--- config.mk ---
export PLATFORM = asap7
export DESIGN_NAME = pll_div_monitor
export DESIGN_NICKNAME = d
export VERILOG_FILES = /design/src/rtl/pll_div_monitor.sv
export SDC_FILE = /design/constraint.sdc
export NUM_CORES = 1
export LEC_CHECK = 0
export BUFFER_PORTS_ARGS = -buffer_cell BUFx2_ASAP7_75t_R
export CAP_MARGIN = 25
export CORE_ASPECT_RATIO = 1.4
export CORE_MARGIN = 1
export CORE_UTILIZATION = 60
export CORNER = TC
export DETAILED_ROUTE_END_ITERATION = 7
export HOLD_SLACK_MARGIN = 10.0
export PLACE_DENSITY = 0.82
export SETUP_SLACK_MARGIN = 40.0
export SLEW_MARGIN = 10
export SYNTH_ARGS = -nofsm -noshare
export SYNTH_HDL_FRONTEND = slang
export SYNTH_SLANG_ARGS = --single-unit
export TNS_END_PERCENT = 10
--- constraint.sdc ---
# times in ps, capacitances in fF
create_clock -name clki -period 955 [get_ports clki]
set_input_delay 95.5 -clock clki [delete_from_list [all_inputs] [get_ports clki]]
set_output_delay 95.5 -clock clki [all_outputs]
set_load 3 [all_outputs]
--- src/rtl/pll_div_monitor.sv ---
// pll_div_monitor
//   Measures a slow clock (clkm) against the fast clock clki. It reports the
//   rise-to-rise period and the rise-to-fall high time, both in clki cycles.
//   It raises locked once the period has matched the previous one, within
//   TOL, for LOCK_COUNT consecutive measurements.
// Ports
//   clki      in   measurement clock, all logic on posedge
//   rst       in   asynchronous, active-high reset
//   clkm      in   monitored clock, asynchronous to clki
//   clr       in   synchronous clear: back to SEEK, clears outputs and overflow
//   period    out  last rise-to-rise interval (clki cycles)
//   high_time out  last rise-to-fall interval (0 if no fall was seen)
//   valid     out  one-cycle pulse when period/high_time update
//   locked    out  period stable for LOCK_COUNT consecutive measurements
//   overflow  out  sticky, set when no rise is seen for 2^CNT_W-1 cycles while tracking
//   dbg_state out  current FSM state (SEEK=0, TRACK=1, LOCK=2)
module pll_div_monitor #(
   parameter int CNT_W       = 16,
   parameter int LOCK_COUNT  = 4,
   parameter int TOL         = 0,
   parameter int SYNC_STAGES = 2
) (
   input  logic             clki,
   input  logic             rst,
   input  logic             clkm,
   input  logic             clr,
   output logic [CNT_W-1:0] period,
   output logic [CNT_W-1:0] high_time,
   output logic             valid,
   output logic             locked,
   output logic             overflow,
   output logic [1:0]       dbg_state
);

   typedef enum logic [1:0] {SEEK = 2'd0, TRACK = 2'd1, LOCK = 2'd2} state_t;

   localparam int               MW      = $clog2(LOCK_COUNT + 1);
   localparam int               CW1     = CNT_W + 1;
   localparam logic [MW-1:0]    LC      = MW'(LOCK_COUNT);
   localparam logic [CNT_W:0]   TOL_W   = CW1'(TOL);
   localparam logic [CNT_W-1:0] CNT_MAX = '1;

   state_t               r_state, w_next_state;
   logic [SYNC_STAGES-1:0] r_sync;
   logic                 r_prev;
   logic [CNT_W-1:0]     r_cnt, r_hcap, r_prev_per;
   logic [MW-1:0]        r_match_cnt;
   logic                 r_first;

   logic                 w_rise, w_fall, w_sat, w_match;
   logic [CNT_W:0]       w_diff, w_absdiff;
   logic [MW-1:0]        w_match_nxt;
   logic                 w_capture, w_match_clr, w_match_inc;
   logic                 w_lock_set, w_lock_clr, w_ovf_set;

   // Synchronizer plus one extra flop for edge detection.
   always_ff @(posedge clki or posedge rst) begin
      if (rst) begin
         r_sync <= '0;
         r_prev <= 1'b0;
      end else begin
         r_sync <= {r_sync[SYNC_STAGES-2:0], clkm};
         r_prev <= r_sync[SYNC_STAGES-1];
      end
   end

   assign w_rise = r_sync[SYNC_STAGES-1] & ~r_prev;
   assign w_fall = ~r_sync[SYNC_STAGES-1] & r_prev;
   assign w_sat  = (r_cnt == CNT_MAX);

   // One extra bit keeps the sign, so |cnt - prev| never wraps.
   assign w_diff      = {1'b0, r_cnt} - {1'b0, r_prev_per};
   assign w_absdiff   = w_diff[CNT_W] ? ({CW1{1'b0}} - w_diff) : w_diff;
   assign w_match     = (w_absdiff <= TOL_W);
   assign w_match_nxt = r_match_cnt + MW'(1);

   always_ff @(posedge clki or posedge rst) begin
      if (rst) r_state <= SEEK;
      else     r_state <= w_next_state;
   end

   always_comb begin
      w_next_state = r_state;
      w_capture    = 1'b0;
      w_match_clr  = 1'b0;
      w_match_inc  = 1'b0;
      w_lock_set   = 1'b0;
      w_lock_clr   = 1'b0;
      w_ovf_set    = 1'b0;
      if (clr) begin
         w_next_state = SEEK;
      end else begin
         case (r_state)
            SEEK: begin
               if (w_rise) w_next_state = TRACK;
            end
            TRACK: begin
               if (w_rise) begin
                  w_capture = 1'b1;
                  if (r_first) begin
                     w_match_clr = 1'b1;
                  end else if (w_match) begin
                     w_match_inc = 1'b1;
                     if (w_match_nxt == LC) begin
                        w_lock_set   = 1'b1;
                        w_next_state = LOCK;
                     end
                  end else begin
                     w_match_clr = 1'b1;
                  end
               end else if (w_sat) begin
                  w_ovf_set    = 1'b1;
                  w_lock_clr   = 1'b1;
                  w_next_state = SEEK;
               end
            end
            LOCK: begin
               if (w_rise) begin
                  w_capture = 1'b1;
                  // A matching period keeps the lock; match_cnt simply holds.
                  if (!w_match) begin
                     w_lock_clr   = 1'b1;
                     w_match_clr  = 1'b1;
                     w_next_state = TRACK;
                  end
               end else if (w_sat) begin
                  w_ovf_set    = 1'b1;
                  w_lock_clr   = 1'b1;
                  w_next_state = SEEK;
               end
            end
            default: w_next_state = SEEK;
         endcase
      end
   end

   always_ff @(posedge clki or posedge rst) begin
      if (rst) begin
         r_cnt       <= '0;
         r_hcap      <= '0;
         r_prev_per  <= '0;
         r_match_cnt <= '0;
         r_first     <= 1'b0;
         period      <= '0;
         high_time   <= '0;
         valid       <= 1'b0;
         locked      <= 1'b0;
         overflow    <= 1'b0;
      end else begin
         // The counter keeps running through clr; only the measurement state is cleared.
         if (w_rise)      r_cnt <= CNT_W'(1);
         else if (!w_sat) r_cnt <= r_cnt + CNT_W'(1);

         if (w_rise)      r_hcap <= '0;
         else if (w_fall) r_hcap <= r_cnt;

         // The first measurement after SEEK has nothing to compare against.
         if (r_state == SEEK) r_first <= 1'b1;
         else if (w_capture)  r_first <= 1'b0;

         valid <= w_capture;

         if (clr) begin
            period      <= '0;
            high_time   <= '0;
            locked      <= 1'b0;
            overflow    <= 1'b0;
            r_match_cnt <= '0;
         end else begin
            if (w_capture) begin
               period     <= r_cnt;
               high_time  <= r_hcap;
               r_prev_per <= r_cnt;
            end
            if (w_match_clr)      r_match_cnt <= '0;
            else if (w_match_inc) r_match_cnt <= w_match_nxt;
            if (w_lock_set)       locked <= 1'b1;
            else if (w_lock_clr)  locked <= 1'b0;
            if (w_ovf_set)        overflow <= 1'b1;
         end
      end
   end

   assign dbg_state = r_state;

endmodule

==> flow_summary.ini <==
[yosys]
synth_compound_gate_area_share_pct = 20.9
synthCells = 579
synthDistinctLibCells = 34
ys_seq_elements = 92
yosysWarnings = 1
synthXorXnorAreaFrac_pct = 7.40
synth-simple-area-share_pct = 20.9
synth_comb_area_leader = simple AND/OR/NAND/NOR gates
synthArstFlopShare_pct = 100
synth-adder-area-share_pct = 0.327
synth_ff_type = DFFASRHQNx1
ys_seq_area_share_pct = 43.5
syn_area_um2 = 80.2
syn_area_per_cell_um2 = 0.138

[floorplan]
initial_core_util_pct = 61.1
core_region_area_um2 = 131
fp.dieArea_um2 = 185
std_cell_rows = 50
die_w_um = 11.8
die-height_um = 15.7
io_pins = 41

[routing]
dr_wl_m3_um = 884
ant_nets = 0
detail_route.wl_per_cell_um = 1.92
drcViolationCount = 0
vias = 5606
dr.pass1.iters = 4
routedLengthm2_um = 487
drt-initial-drc-count = 224
m4_length_um = 128
vias_per_cell = 6.97
wl_um = 1540

[final_layout]
final_cell_mix = 92 x DFFASRHQNx1, 92 x TIEHIx1, 84 x INVx1
final_nets = 703
antenna_cells = 0
fin_area_um2 = 90.4
drive_gt1_share_pct = 30.0
final_util_pct = 68.9
instances_no_fill = 804
area_growth_pct = 12.7

[placement]
io_buffer_count = 40
dp_hpwl_um = 1150
place_area_um2 = 88.5
place.gp.congestion = 0.617
place_inst = 788

[global_routing]
grt_pass1_wl_um = 2510
grt_pass1_vias = 5211
grt_max_degree = 67
grt_usage_pct = 10.4
gr-total-overflow = 0

[sta]
report.final.slew_viol_count = 0
relSlewSlack_pct = 18.8
min_period_ps = 478
max_freq_mhz = 2090
fin_skew_ps = 5.13
period_share_pct = 50.1
finalSetupViolCount = 0
worst_pin_slew_ps = 260
hold_viol = 0
rsz0062_at_grt = no
fin_setup_tns_ps = 0

[setup_path]
timing.rr.start = r_cnt[0]
rrSetupSlack_ps = 477
worstPathRequired_ps = 1005
critPathKind = reg -> reg
end_kind = flop
start_kind = flop
r2r_end = r_cnt[11]
cp_max_fo = 15
reg2reg_depth = 10
crit_arrival_ps = 528

[clocking]
path_clk_slew_ps = 29
hold_buffers = 0
cts_setup_buffers = 0
cts_root_buffer = BUFx4
cts_inserted_buffers = 9
clock-sinks = 92
cts_resized = 0
htree_num_levels = 3
clock_path_buffers = 2
cts_tree = built
clock_latency_ps = 67

[power]
power_density_nw_per_um2 = 2990
vdd_drop_max_uv = 1050
p_leak_nw = 64.6
fin_total_pwr_mw = 0.270

[hold_path]
hp-start = clkm
hold_depth = 1
hold_path_end = r_sync[0]
holdCritPathClass = in -> reg

[run]
drv_cap = 0

[status]
status = finished clean
Yosys cell counts (9+ instances only):
cell,n,share of area [%]
XOR2x2,9,1.8
INVx1,85,4.6
NOR2x1,10,1.1
OR2x2,14,1.5
AO21x1,62,6.8
OA21x2,36,4.6
DFFASRHQNx1,92,43
AND3x1,50,5.5
BUFx2,25,2.3
OA211x2,25,3.6
AND2x2,26,2.8
OR3x1,18,2.0
XNOR2x2,28,5.6
NAND2x1,41,4.5
worst max-delay path by stage:
stage / from / to / slack (ps) / depth (start not counted)
after floorplan: r_cnt[0] / r_cnt[11] / 522 / 10
after global placement: r_cnt[0] / r_cnt[11] / 492 / 10
after detailed placement: r_cnt[0] / r_cnt[11] / 482 / 10
after CTS: r_cnt[0] / r_cnt[11] / 477 / 10
after global routing: r_cnt[0] / r_cnt[11] / 465 / 10
final: r_cnt[0] / r_cnt[11] / 477 / 10
metal layers:
layer	vias up	global-route usage (%)	part of all wire (%)
M7	-	0	0
M2	3118	21.5	32
M5	0	2.53	2.6
M3	323	24.3	57
M4	51	1.95	8.3
M6	0	0	0
M1	2114	-	-
critical path: stages (launching register included):
cell,delay (ps)
DFFASRHQNx1,82
OR5x1,64
OR3x1,44
OR3x1,39
OR2x2,31
OR3x1,37
OR3x2,49
NOR3x2,38
OR3x1,33
XNOR2x2,25
AND2x2,19
state kept, by name, indices dropped and copies added, names as in the netlist, 2 cells and up:
signal and cells:
high_time 16, period 16, r_cnt 16, r_hcap 16
r_prev_per 16, r_match_cnt 3, dbg_state 2, r_sync 2
power breakdown:
part / leakage, nW / internal, mW / switching [mW]
Sequential: 14.2 / 0.0884 / 0.0139
Combinational: 48.3 / 0.0539 / 0.0468
Clock: 2.11 / 0.0258 / 0.0413
cells by family (layout without fill, tap and decap cells):
logic type / count (synthesis) / after routing
AND/OR/NAND/NOR: 183 / 183
XOR/XNOR: 37 / 37
other: 1 / 92
buffers and inverters: 110 / 144
flip-flops: 92 / 92
AO/OA/AOI/OAI: 154 / 154
adder cells (fa/ha/maj): 2 / 2
metrics by stage:
| stage | hold slack (ps) | setup slack (ps) |
|---|---|---|
| finish | 25.3 | 477 |
| global route | 20.2 | 465 |
| CTS | 24.4 | 477 |
| detailed placement | 48.1 | 482 |
| global placement | 47.8 | 492 |
| floorplan | 46.6 | 522 |
final cells by class:
class,instances,area [um^2]
Clock buffer,11,1.20
Multi-Input combinational cell,376,39.7
Sequential cell,92,34.9
Inverter,85,3.75
Tie cell,92,4.02
Clock inverter,5,0.744
Fill cell,688,40.8
Tap cell,100,2.92
Timing Repair Buffer,43,3.18
(Power assumes the default switching activity.)
